## config.mk

```make
export PLATFORM = ihp-sg13g2
export DESIGN_NAME = serial_to_parallel
export DESIGN_NICKNAME = d
export VERILOG_FILES = /design/src/rtl/s2p_pkg.sv /design/src/rtl/s2p_bit_counter.sv /design/src/rtl/serial_to_parallel.sv
export SDC_FILE = /design/constraint.sdc
export NUM_CORES = 1
export LEC_CHECK = 0
export BUFFER_PORTS_ARGS = -buffer_cell sg13g2_buf_2
export CAP_MARGIN = 20
export CORE_UTILIZATION = 45
export DETAILED_ROUTE_END_ITERATION = 10
export GPL_TIMING_DRIVEN = 1
export PLACE_DENSITY = 0.65
export SLEW_MARGIN = 15
export SYNTH_ARGS = -nofsm -noshare
export SYNTH_HDL_FRONTEND = slang
export SYNTH_SLANG_ARGS = --single-unit
export TNS_END_PERCENT = 10
```

## constraint.sdc

```tcl
create_clock -name clock -period 1 [get_ports clock]
set_input_delay 0.05 -clock clock [delete_from_list [all_inputs] [get_ports clock]]
set_output_delay 0.05 -clock clock [all_outputs]
set_load 0.01 [all_outputs]
```

## src/rtl/s2p_pkg.sv

```systemverilog
// s2p_pkg: shared definitions for the serial_to_parallel block.
//   S2P_WIDTH_DEF : default data word width.
//   s2p_state_e   : word-assembly FSM states (IDLE = no bits held,
//                   SHIFT = partial word in progress).
package s2p_pkg;

  localparam int S2P_WIDTH_DEF = 8;

  typedef enum logic {
    IDLE  = 1'b0,
    SHIFT = 1'b1
  } s2p_state_e;

endpackage

```

## src/rtl/s2p_bit_counter.sv

```systemverilog
// s2p_bit_counter: bit-position counter for word assembly.
//   clock, reset : clock / async active-low reset
//   clr_i        : synchronous clear (wins over inc_i)
//   inc_i        : count one received bit
//   count_o      : bits held so far (0..TERM-1)
//   last_o       : this increment is the TERM-th bit; counter wraps to 0
module s2p_bit_counter #(
  parameter int TERM = 8
) (
  input  logic                    clock,
  input  logic                    reset,
  input  logic                    clr_i,
  input  logic                    inc_i,
  output logic [$clog2(TERM)-1:0] count_o,
  output logic                    last_o
);

  localparam int CW = $clog2(TERM);

  logic [CW-1:0] count_q, count_d;

  assign last_o  = inc_i && !clr_i && (count_q == CW'(TERM - 1));
  assign count_o = count_q;

  always_comb begin
    count_d = count_q;
    if (clr_i)       count_d = '0;
    else if (last_o) count_d = '0;
    else if (inc_i)  count_d = count_q + 1'b1;
  end

  always_ff @(posedge clock or negedge reset) begin
    if (!reset) count_q <= '0;
    else        count_q <= count_d;
  end

endmodule

```

## src/rtl/serial_to_parallel.sv

```systemverilog
// serial_to_parallel: assembles serial bits into WIDTH-bit words.
//   clock, reset : clock / async active-low reset
//   ShiftEn      : SerialIn carries a valid bit this cycle
//   SerialIn     : serial data bit
//   RotateRight  : 1 = LSB first, 0 = MSB first (sampled on a word's first bit)
//   Clear        : drop partial word and Overrun (output buffer kept)
//   Read         : consumer takes Data_OUT this cycle
//   Data_OUT     : last completed word
//   Valid        : Data_OUT holds an unread word
//   Busy         : partial word in progress
//   Overrun      : sticky, a completed word was dropped
//   ParityErr    : (SERIAL_TO_PARALLEL_PARITY_EN only) delivered word failed
//                  even parity; each word then carries one trailing parity bit
module serial_to_parallel
  import s2p_pkg::*;
#(
  parameter int WIDTH = S2P_WIDTH_DEF
) (
  input  logic             clock,
  input  logic             reset,
  input  logic             ShiftEn,
  input  logic             SerialIn,
  input  logic             RotateRight,
  input  logic             Clear,
  input  logic             Read,
  output logic [WIDTH-1:0] Data_OUT,
  output logic             Valid,
  output logic             Busy,
  output logic             Overrun
`ifdef SERIAL_TO_PARALLEL_PARITY_EN
  ,
  output logic             ParityErr
`endif
);

`ifdef SERIAL_TO_PARALLEL_PARITY_EN
  localparam int NBITS = WIDTH + 1;
`else
  localparam int NBITS = WIDTH;
`endif
  localparam int CW = $clog2(NBITS);

  s2p_state_e     state_q, state_d;
  logic [WIDTH-1:0] sreg_q, sreg_d, data_q, data_d, shifted, word;
  logic           order_q, order_d, valid_q, valid_d, ovr_q, ovr_d;
  logic           perr_q, perr_d, bad_par, order_eff, shift_go, last;
  logic [CW-1:0]  count;

  assign shift_go = ShiftEn && !Clear;

  s2p_bit_counter #(.TERM(NBITS)) u_cnt (
    .clock   (clock),
    .reset   (reset),
    .clr_i   (Clear),
    .inc_i   (shift_go),
    .count_o (count),
    .last_o  (last)
  );

  // First bit of a word uses the live RotateRight; later bits the latched one.
  assign order_eff = (state_q == IDLE) ? RotateRight : order_q;
  assign shifted   = order_eff ? {SerialIn, sreg_q[WIDTH-1:1]}
                               : {sreg_q[WIDTH-2:0], SerialIn};

`ifdef SERIAL_TO_PARALLEL_PARITY_EN
  // The final bit is parity: data is already complete in sreg_q.
  assign word    = sreg_q;
  assign bad_par = ^{sreg_q, SerialIn};
`else
  assign word    = shifted;
  assign bad_par = 1'b0;
`endif

  always_comb begin
    state_d = state_q;
    sreg_d  = sreg_q;
    order_d = order_q;
    data_d  = data_q;
    valid_d = valid_q;
    ovr_d   = ovr_q;
    perr_d  = perr_q;

    if (shift_go) begin
      if (!(last && NBITS != WIDTH)) sreg_d = shifted;
      if (state_q == IDLE) begin
        order_d = RotateRight;
        state_d = SHIFT;
      end
      if (last) state_d = IDLE;
    end

    if (Clear) begin
      state_d = IDLE;
      ovr_d   = 1'b0;
    end

    // Completion: a Read in the same cycle frees the buffer for the new word.
    if (last) begin
      if (!valid_q || Read) begin
        data_d  = word;
        valid_d = 1'b1;
        perr_d  = bad_par;
      end else begin
        ovr_d   = 1'b1;
      end
    end else if (Read) begin
      valid_d = 1'b0;
    end
  end

  always_ff @(posedge clock or negedge reset) begin
    if (!reset) begin
      state_q <= IDLE;
      sreg_q  <= '0;
      order_q <= 1'b1;
      data_q  <= '0;
      valid_q <= 1'b0;
      ovr_q   <= 1'b0;
      perr_q  <= 1'b0;
    end else begin
      state_q <= state_d;
      sreg_q  <= sreg_d;
      order_q <= order_d;
      data_q  <= data_d;
      valid_q <= valid_d;
      ovr_q   <= ovr_d;
      perr_q  <= perr_d;
    end
  end

  assign Data_OUT = data_q;
  assign Valid    = valid_q;
  assign Busy     = (count != '0);
  assign Overrun  = ovr_q;
`ifdef SERIAL_TO_PARALLEL_PARITY_EN
  assign ParityErr = perr_q;
`endif

endmodule

```

==> results of run 1 <==
==> synth_stat cells <==
master | instances | area share
mux2_1 | 26 | 0.26
dfrbpq_1 | 23 | 0.61
nor2_1 | 4 | 0.016
nand2_1 | 2 | 0.0079
nand2b_1 | 2 | 0.0099
o21ai_1 | 2 | 0.0099
xor2_1 | 2 | 0.016
buf_1 | 1 | 0.0039
buf_4 | 1 | 0.0079
buf_8 | 1 | 0.013
inv_1 | 1 | 0.0030
nand3_1 | 1 | 0.0049
nand4_1 | 1 | 0.0059
nor2b_1 | 1 | 0.0049
nor2b_2 | 1 | 0.0069
or2_1 | 1 | 0.0049
or3_2 | 1 | 0.0079
xnor2_1 | 1 | 0.0079
==> placed cells by master, fill, tap and decap left out, types with 4 or more instances in the layout <==
| cell type | synthesis | final |
|---|---|---|
| nor2_1 | 4 | 4 |
| buf_1 | 1 | 9 |
| mux2_1 | 26 | 26 |
| dfrbpq_1 | 23 | 23 |
| buf_2 | 0 | 22 |
==> area by class of cell <==
type / count / area share
flip-flops and latches: 23 / 0.530
clock buffers: 5 / 0.0213
clock inverters: 1 / 0.00256
repair buffers: 29 / 0.133
multi-input cells: 45 / 0.311
inverters: 1 / 0.00256
==> power by group through the flow <==
stage	sequential (mW)	clock, mW	combinational (mW)
floorplan	1.53	0	0.234
global placement	1.55	0	0.307
detailed placement	1.56	0	0.306
CTS	1.53	0.298	0.311
global route	1.55	0.335	0.349
finish	1.53	0.283	0.311
==> critical path: stages, from the launching register on <==
cell,delay (ns)
dfrbpq_1,0.22
nand4_1,0.11
or2_1,0.16
nor2b_2,0.07
buf_8,0.10
mux2_1,0.16
==> state kept, by name, summed over array words and instances, names as in the netlist <==
name           count
sreg_q             8
state_q            1
Overrun            1
Valid              1
u_cnt.count_o      3
order_q            1
Data_OUT           8
==> what timing repair did <==
action / CTS / global route
gates resized for setup: 0 / 0
pin swaps: 0 / 2
endpoints found under the hold margin: 0 / 1
hold buffers: 0 / 1
setup buffers: 1 / 0
endpoints found under the setup margin: 8 / 3
==> cell families (layout without fill, tap and decap cells) <==
family / after synthesis / after routing / share of synthesized area
AO/OA/AOI/OAI: 2 / 2 / 0.00987
XOR/XNOR: 3 / 3 / 0.0237
buffers and inverters: 4 / 36 / 0.0276
flip-flops: 23 / 23 / 0.613
multiplexers: 26 / 26 / 0.257
AND/OR/NAND/NOR: 14 / 14 / 0.0691
==> how the worst max path moves through the flow <==
stage                              end  slack [ns]                    startpoint  depth (start not counted)
5_1_grt        Data_OUT[6]$_DFFE_PN0P_       0.006  u_cnt.count_o[2]$_DFFE_PN0P_                          5
3_3_place_gp   Data_OUT[2]$_DFFE_PN0P_       0.002  u_cnt.count_o[2]$_DFFE_PN0P_                          4
4_1_cts        Data_OUT[6]$_DFFE_PN0P_        0.05  u_cnt.count_o[2]$_DFFE_PN0P_                          5
2_1_floorplan  Data_OUT[2]$_DFFE_PN0P_        0.10  u_cnt.count_o[1]$_DFFE_PN0P_                          5
3_5_place_dp   Data_OUT[7]$_DFFE_PN0P_       -0.03  u_cnt.count_o[2]$_DFFE_PN0P_                          4
6_report       Data_OUT[6]$_DFFE_PN0P_        0.06  u_cnt.count_o[2]$_DFFE_PN0P_                          5
==> metal layers <==
layer,GRT usage,vias up,share of wire,wire (um)
Metal3,0.0709,2,0.44,1120
Metal4,0,0,0.00078,2
Metal5,0,-,0,0
Metal2,0.107,265,0.56,1440
Metal1,-,333,-,-
==> stage by stage <==
step                worst slack, ns  hold WS [ns]  instance area [sq um]  cells  power (mW)
finish                       0.0619        0.0800                   2130    104        2.12
global route                0.00592        0.0639                   2130    104        2.23
CTS                          0.0452       0.00416                   2110    103        2.14
detailed placement          -0.0266         0.229                   2040     96        1.86
global placement            0.00197         0.225                   2040     96        1.86
floorplan                     0.103         0.106                   1840     72        1.77
==> impl_metrics.tcl, run 1 <==
set metrics [dict create \
    syn_nets 79 \
    maxCapViolations 0 \
    yosys_warnings 1 \
    outcome "finished clean" \
    ff2ff_path_depth 5 \
    htreeDepth 2 \
    dieHeight_um 98.9 \
    endpoint_kind "flip-flop" \
    min_period_ns 0.938 \
    switching_share 0.171 \
    required_ns 1.08 \
    relSlewSlack 0.918 \
    synthCells 72 \
    cp-start-kind "flip-flop" \
    final.period_utilization 0.938 \
    pin_count 18 \
    fin_nets 112 \
    ys_seq_elements 23 \
    syn_avg_cell_area_sq_um 25.5 \
    vias_per_cell 5.77 \
    ir_worst_vdd_mv 6.87 \
    regArea_sq_mm 0.00113 \
    p_clk_frac 0.133 \
    dr.pass1.iters 2 \
    grt_pass1_wl_mm 4.38 \
    p_seq_frac 0.721 \
    p_sw_uw 363 \
    seq_area_frac_synth 0.613 \
    worst_pin_slew_ns 0.205 \
    crit_path_max_fanout 8 \
    finalHoldViolCount 0 \
    area_delta_synth_final_pct 15.7 \
    path_clk_slew_ns 0.06 \
    comb_power_share 0.146 \
    finalSetupViolations 0 \
    dieArea_sq_mm 0.00978 \
    grt_max_degree 9 \
    hold_path_class "input port to asynchronous set/reset pin" \
    fmax_mhz 1070 \
    finalClockSkew_ns 0.00554 \
    rows 16 \
    wl_per_cell_um 24.7 \
    drv_slew 0 \
    fanout_violations 0 \
    tns_ns 0 \
    fillers 203 \
    antenna_found_initial 0 \
    layout-drive-gt1-share 0.250 \
    pwr_density_cell_mw_per_mm2 999 \
    r2r_start "u_cnt.count_o[2]$_DFFE_PN0P_" \
    cp.arrival_ns 1.02 \
    diodes 0 \
    portBuffers 17 \
    clk_latency_ns 0.20 \
    cts_buffers 5 \
    multi_input_area_sq_um 660 \
    utilization 0.555 \
    internal_power_mw 1.76 \
    ant_nets 0 \
    num_vias 600 \
    first_iter_violations 21 \
    rr_endpoint "Data_OUT[6]$_DFFE_PN0P_" \
    yosysUniqueCellTypes 18 \
    die_x_um 98.9 \
    grtUsageTotal 0.0433 \
    cts_buffer_depth 2 \
    grt_pass1_vias 714 \
    taps 0 \
    synthesis.area_sq_mm 0.00184 \
    wl_mm 2.57 \
    critPathKind "flip-flop to flip-flop" \
    cts_tree "built" \
    grt_overflow_total 0 \
    root_buffer "buf_2" \
    fp.coreArea_sq_mm 0.00383 \
    drc_errors 0 \
    rrSetupSlack_ns 0.06 \
    leakagePower_nw 120 \
    place.gp.congestion 0.456 \
    cts_sinks 23 \
    rsz0062_at_grt "false" \
    initial_core_util 0.480 \
    dp_hpwl_mm 2.00 \
]
Note: power is estimated with default switching activity, not from simulation.
==> run 2, diff against run 1 <==
==> constraint.sdc (replaced) <==
create_clock -name clock -period 0.9 [get_ports clock]
set_input_delay 0.045 -clock clock [delete_from_list [all_inputs] [get_ports clock]]
set_output_delay 0.045 -clock clock [all_outputs]
set_load 0.01 [all_outputs]
==> run 2 against run 1 <==
Compared with the run above: the run now ends with negative setup slack unresolved; first-iteration DRC count is 76% higher; sequential share of layout area is 0.59 points lower; clock skew is 0.0024 ns higher; die area stayed put; cell count is 2.9% higher; critical path type unchanged; largest power group unchanged.
==> impl_metrics.tcl, run 2 (synthesis gave the netlist of run 1 again) <==
set metrics [dict create \
    first_iter_violations 37 \
    finalClockSkew_ns 0.00792 \
    wl_mm 2.66 \
    grt_pass1_vias 691 \
    final_cell_mix "mux2_1, buf_2, dfrbpq_1" \
    crit_path_max_fanout 8 \
    fin_ws_ns -0.0187 \
    dr.pass1.iters 4 \
    wl_per_cell_um 24.9 \
    initial_core_util 0.480 \
    rsz0062_at_grt "true" \
    min_period_ns 0.919 \
    wl_metal2_mm 1.55 \
    cts_sinks 23 \
    antenna_found_initial 0 \
    internal_power_mw 1.96 \
    critPathKind "flip-flop to flip-flop" \
    cts_buffer_depth 2 \
    p_sw_uw 403 \
    relSlewSlack 0.920 \
    htreeDepth 2 \
    grtUsageTotal 0.0434 \
    root_buffer "buf_2" \
    clk_latency_ns 0.20 \
    layout-drive-gt1-share 0.290 \
    cts_tree "built" \
    dieHeight_um 98.9 \
    ir_worst_vdd_mv 12.1 \
    dieArea_sq_mm 0.00978 \
    placed_area_sq_mm 0.00207 \
    required_ns 0.98 \
    grt_pass1_wl_mm 4.33 \
    violations "negative setup slack" \
    drc_errors 0 \
    cp-start-kind "flip-flop" \
    outcome "complete, but fails checks" \
    grt_max_degree 9 \
    fanout_violations 0 \
    p_clk_frac 0.133 \
    taps 0 \
    num_vias 599 \
    vias_per_cell 5.60 \
    pwr_density_cell_mw_per_mm2 1100 \
    wl_metal4_um 17 \
    p_seq_frac 0.719 \
    dp_hpwl_mm 2.08 \
    comb_power_share 0.148 \
    switching_share 0.170 \
    die_x_um 98.9 \
    diodes 0 \
    routed-wl-metal3_mm 1.09 \
    cts_buffers 5 \
    fin_nets 115 \
    final_area_sq_mm 0.00216 \
    rrSetupSlack_ns -0.02 \
    place.gp.congestion 0.456 \
    portBuffers 17 \
    finalSetupViolations 8 \
    pin_count 18 \
    finalHoldViolCount 0 \
    ant_nets 0 \
    worst_pin_slew_ns 0.201 \
    utilization 0.563 \
    fmax_mhz 1090 \
    drv_slew 0 \
    cp.arrival_ns 1.00 \
    fillers 208 \
    area_delta_synth_final_pct 17.4 \
    grt_overflow_total 0 \
    final_common_cell "mux2_1" \
    rows 16 \
    fp.coreArea_sq_mm 0.00383 \
    maxCapViolations 0 \
    final.period_utilization 1.02 \
    endpoint_kind "flip-flop" \
    leakagePower_nw 116 \
    hold_path_class "input port to asynchronous set/reset pin" \
    path_clk_slew_ns 0.06 \
]
run 2: cell type report:
type | instances | area [sq um] | share of cell area
Inverter | 1 | 5.44 | 0.00252
Sequential cell | 23 | 1130 | 0.524
Timing Repair Buffer | 32 | 308 | 0.143
Multi-Input combinational cell | 45 | 662 | 0.307
Clock inverter | 1 | 5.44 | 0.00252
Clock buffer | 5 | 45.4 | 0.0210
run 2: worst max-delay path: stages (launching register included):
cell	delay, ns
dfrbpq_2	0.20
nand4_1	0.13
or2_1	0.15
nor2b_2	0.06
buf_8	0.10
mux2_1	0.15
run 2: power by group through the flow:
stage               Clock (mW)  Sequential, mW  Combinational (mW)
global placement             0            1.72               0.342
detailed placement           0            1.73               0.343
global route             0.370            1.71               0.384
CTS                      0.329            1.70               0.349
floorplan                    0            1.70               0.260
finish                   0.315            1.70               0.349
run 2: per-stage QoR:
stage	setup slack, ns	TNS, ns	cells	power, mW	hold WS [ns]
2_1_floorplan	0.00277	0	72	1.96	0.101
3_3_place_gp	0.0302	0	98	2.07	0.222
3_5_place_dp	0.0145	0	98	2.07	0.224
4_1_cts	-0.0157	-0.0577	104	2.38	0.00238
5_1_grt	-0.0792	-0.573	107	2.47	0.0477
6_report	-0.0187	-0.0991	107	2.36	0.0600
run 2: timing repair:
item | in CTS | in global routing
gates resized for setup | 0 | 4
hold endpoints to repair | 0 | 3
hold buffers | 0 | 1
pin swaps | 0 | 2
setup buffers | 0 | 2
endpoints found under the setup margin | 6 | 17
run 2: final timing paths:
check | from | end | cells after the start
min reg2reg | Overrun$_DFF_PN0_ | Overrun$_DFF_PN0_ | 2
min in group clock | ShiftEn | u_cnt.count_o[0]$_DFFE_PN0P_ | 3
max in group asynchronous | reset | order_q$_DFFE_PN1P_ | 2
min | reset | Data_OUT[6]$_DFFE_PN0P_ | 1
max reg2reg | u_cnt.count_o[0]$_DFFE_PN0P_ | Data_OUT[0]$_DFFE_PN0P_ | 5
max | u_cnt.count_o[0]$_DFFE_PN0P_ | Data_OUT[0]$_DFFE_PN0P_ | 5
run 2: routing by layer:
layer | global-route usage | share of wire
Metal4 | 0 | 0.0064
Metal2 | 0.120 | 0.58
Metal5 | 0 | 0
Metal3 | 0.0617 | 0.41
==> run 3, diff against run 2 <==
--- a/config.mk
+++ b/config.mk
@@ -10,6 +10,7 @@
 export CORE_UTILIZATION = 45
 export DETAILED_ROUTE_END_ITERATION = 10
 export GPL_TIMING_DRIVEN = 1
+export HOLD_SLACK_MARGIN = 0.12
 export PLACE_DENSITY = 0.65
 export SLEW_MARGIN = 15
 export SYNTH_ARGS = -nofsm -noshare
==> run 3 against run 2 <==
Compared with the run above: the run still ends with negative setup slack unresolved; register-to-register slack is essentially flat; wire length grew 1.7%; global-route usage grew 0.066 points; critical path depth is the same; flip-flop and latch count is the same; via count grew 2.5%; power grew 0.33%; non-clock buffer count grew 3; combinational power grew 2%; cell count grew 2.8%; worst hold slack gained 0.093 ns.
==> impl_metrics.tcl, run 3 (synthesis gave the netlist of run 1 again) <==
set metrics [dict create \
    die_x_um 98.9 \
    path_clk_slew_ns 0.06 \
    maxCapViolations 0 \
    power_mw 2.37 \
    worstPathCellList "nand4_1 > or2_1 > nor2b_2 > buf_8 > mux2_1" \
    grt_max_degree 9 \
    fin_ws_ns -0.0184 \
    antenna_found_initial 0 \
    fin_nets 118 \
    vias_per_cell 5.58 \
    root_buffer "buf_2" \
    drc_errors 0 \
    cts_sinks 23 \
    relSlewSlack 0.920 \
    dieArea_sq_mm 0.00978 \
    critPathKind "flip-flop to flip-flop" \
    finalClockSkew_ns 0.00794 \
    worst_pin_slew_ns 0.201 \
    grt_pass1_vias 714 \
    diodes 0 \
    final_common_cell "mux2_1" \
    ant_nets 0 \
    drv_slew 0 \
    rows 16 \
    finalHoldViolCount 0 \
    hold_path_class "input port to flip-flop" \
    first_iter_violations 34 \
    outcome "complete, but fails checks" \
    cp.arrival_ns 1.00 \
    required_ns 0.98 \
    routed-wl-metal3_mm 1.11 \
    wl_metal2_mm 1.58 \
    pin_count 18 \
    taps 0 \
    place.gp.congestion 0.456 \
    cts_buffer_depth 2 \
    initial_core_util 0.480 \
    finalSetupViolations 8 \
    final.period_utilization 1.02 \
    violations "negative setup slack" \
    wl_metal4_um 17 \
    wl_per_cell_um 24.6 \
    portBuffers 17 \
    grt_overflow_total 0 \
    placed_area_sq_mm 0.00207 \
    cts_tree "built" \
    fmax_mhz 1090 \
    grtUsageTotal 0.0441 \
    cp-start-kind "flip-flop" \
    min_period_ns 0.918 \
    htreeDepth 2 \
    rsz0062_at_grt "true" \
    area_delta_synth_final_pct 20.0 \
    num_vias 614 \
    leakagePower_nw 115 \
    cts_buffers 5 \
    grt_pass1_wl_mm 4.39 \
    slowest_delay_ns 0.20 \
    fp.coreArea_sq_mm 0.00383 \
    endpoint_kind "flip-flop" \
    final_cell_mix "mux2_1, buf_2, dfrbpq_1" \
    fanout_violations 0 \
    pwr_density_cell_mw_per_mm2 1070 \
    final_area_sq_mm 0.00221 \
    clk_latency_ns 0.20 \
    layout-drive-gt1-share 0.282 \
    dieHeight_um 98.9 \
    dp_hpwl_mm 2.08 \
    ir_worst_vdd_mv 7.61 \
    wl_mm 2.70 \
    dr.pass1.iters 4 \
    crit_path_max_fanout 8 \
    cp_slowest_cell "dfrbpq_2" \
]
## run 3: cell types whose count changed in the layout (fill, tap and decap cells not counted), sizes merged
cell	change
dlygate4sd3	+3
## run 3: critical path, delay by kind of cell, from the launching register on
family / cells / cell delay, ns
flops: 1 / 0.20
mux: 1 / 0.15
buf+inv: 1 / 0.10
simple gates: 3 / 0.34
## run 3: timing repair
action	CTS	global route
pin swaps	0	2
gates resized for setup	0	4
hold buffers	4	0
setup buffers	0	2
hold endpoints to repair	9	0
endpoints found under the setup margin	6	17
## run 3: path summary, 6_finish.rpt
check	startpoint	endpoint	slack, ns	depth (start not counted)
worst min register to register	Overrun$_DFF_PN0_	Overrun$_DFF_PN0_	0.31	2
worst max register to register	u_cnt.count_o[0]$_DFFE_PN0P_	Data_OUT[0]$_DFFE_PN0P_	-0.02	5
worst max-delay path	u_cnt.count_o[0]$_DFFE_PN0P_	Data_OUT[0]$_DFFE_PN0P_	-0.02	5
max in group asynchronous	reset	order_q$_DFFE_PN1P_	0.22	3
worst min-delay path	SerialIn	sreg_q[0]$_DFFE_PN0P_	0.15	3
min in group asynchronous	reset	Data_OUT[6]$_DFFE_PN0P_	0.42	2
## run 3: layout make-up
type / instances / area, sq um
Clock buffer: 5 / 45.4
Multi-Input combinational cell: 45 / 662
Fill cell: 201 / 1630
Clock inverter: 1 / 5.44
Timing Repair Buffer: 35 / 357
Sequential cell: 23 / 1130
Inverter: 1 / 5.44
## run 3: per-layer routing
metal | global-route usage | up-vias | share of wire
Metal5 | 0 | - | 0
Metal4 | 0 | 0 | 0.0063
Metal3 | 0.0636 | 4 | 0.41
Metal2 | 0.120 | 266 | 0.58
Metal1 | - | 344 | -
## run 3: report_power, final
part	internal, mW	switching [mW]
Sequential	1.62	0.0756
Combinational	0.230	0.127
Clock	0.114	0.201
## run 3: stage by stage
stage | util | hold WS, ns | instances | setup TNS, ns | worst slack, ns
after floorplan | - | 0.101 | 72 | 0 | 0.00277
after global placement | 0.540 | 0.222 | 98 | 0 | 0.0302
after detailed placement | 0.540 | 0.224 | 98 | 0 | 0.0145
after CTS | 0.570 | 0.151 | 108 | -0.0574 | -0.0156
after global routing | 0.576 | 0.142 | 110 | -0.570 | -0.0788
final | 0.576 | 0.153 | 110 | -0.0960 | -0.0184
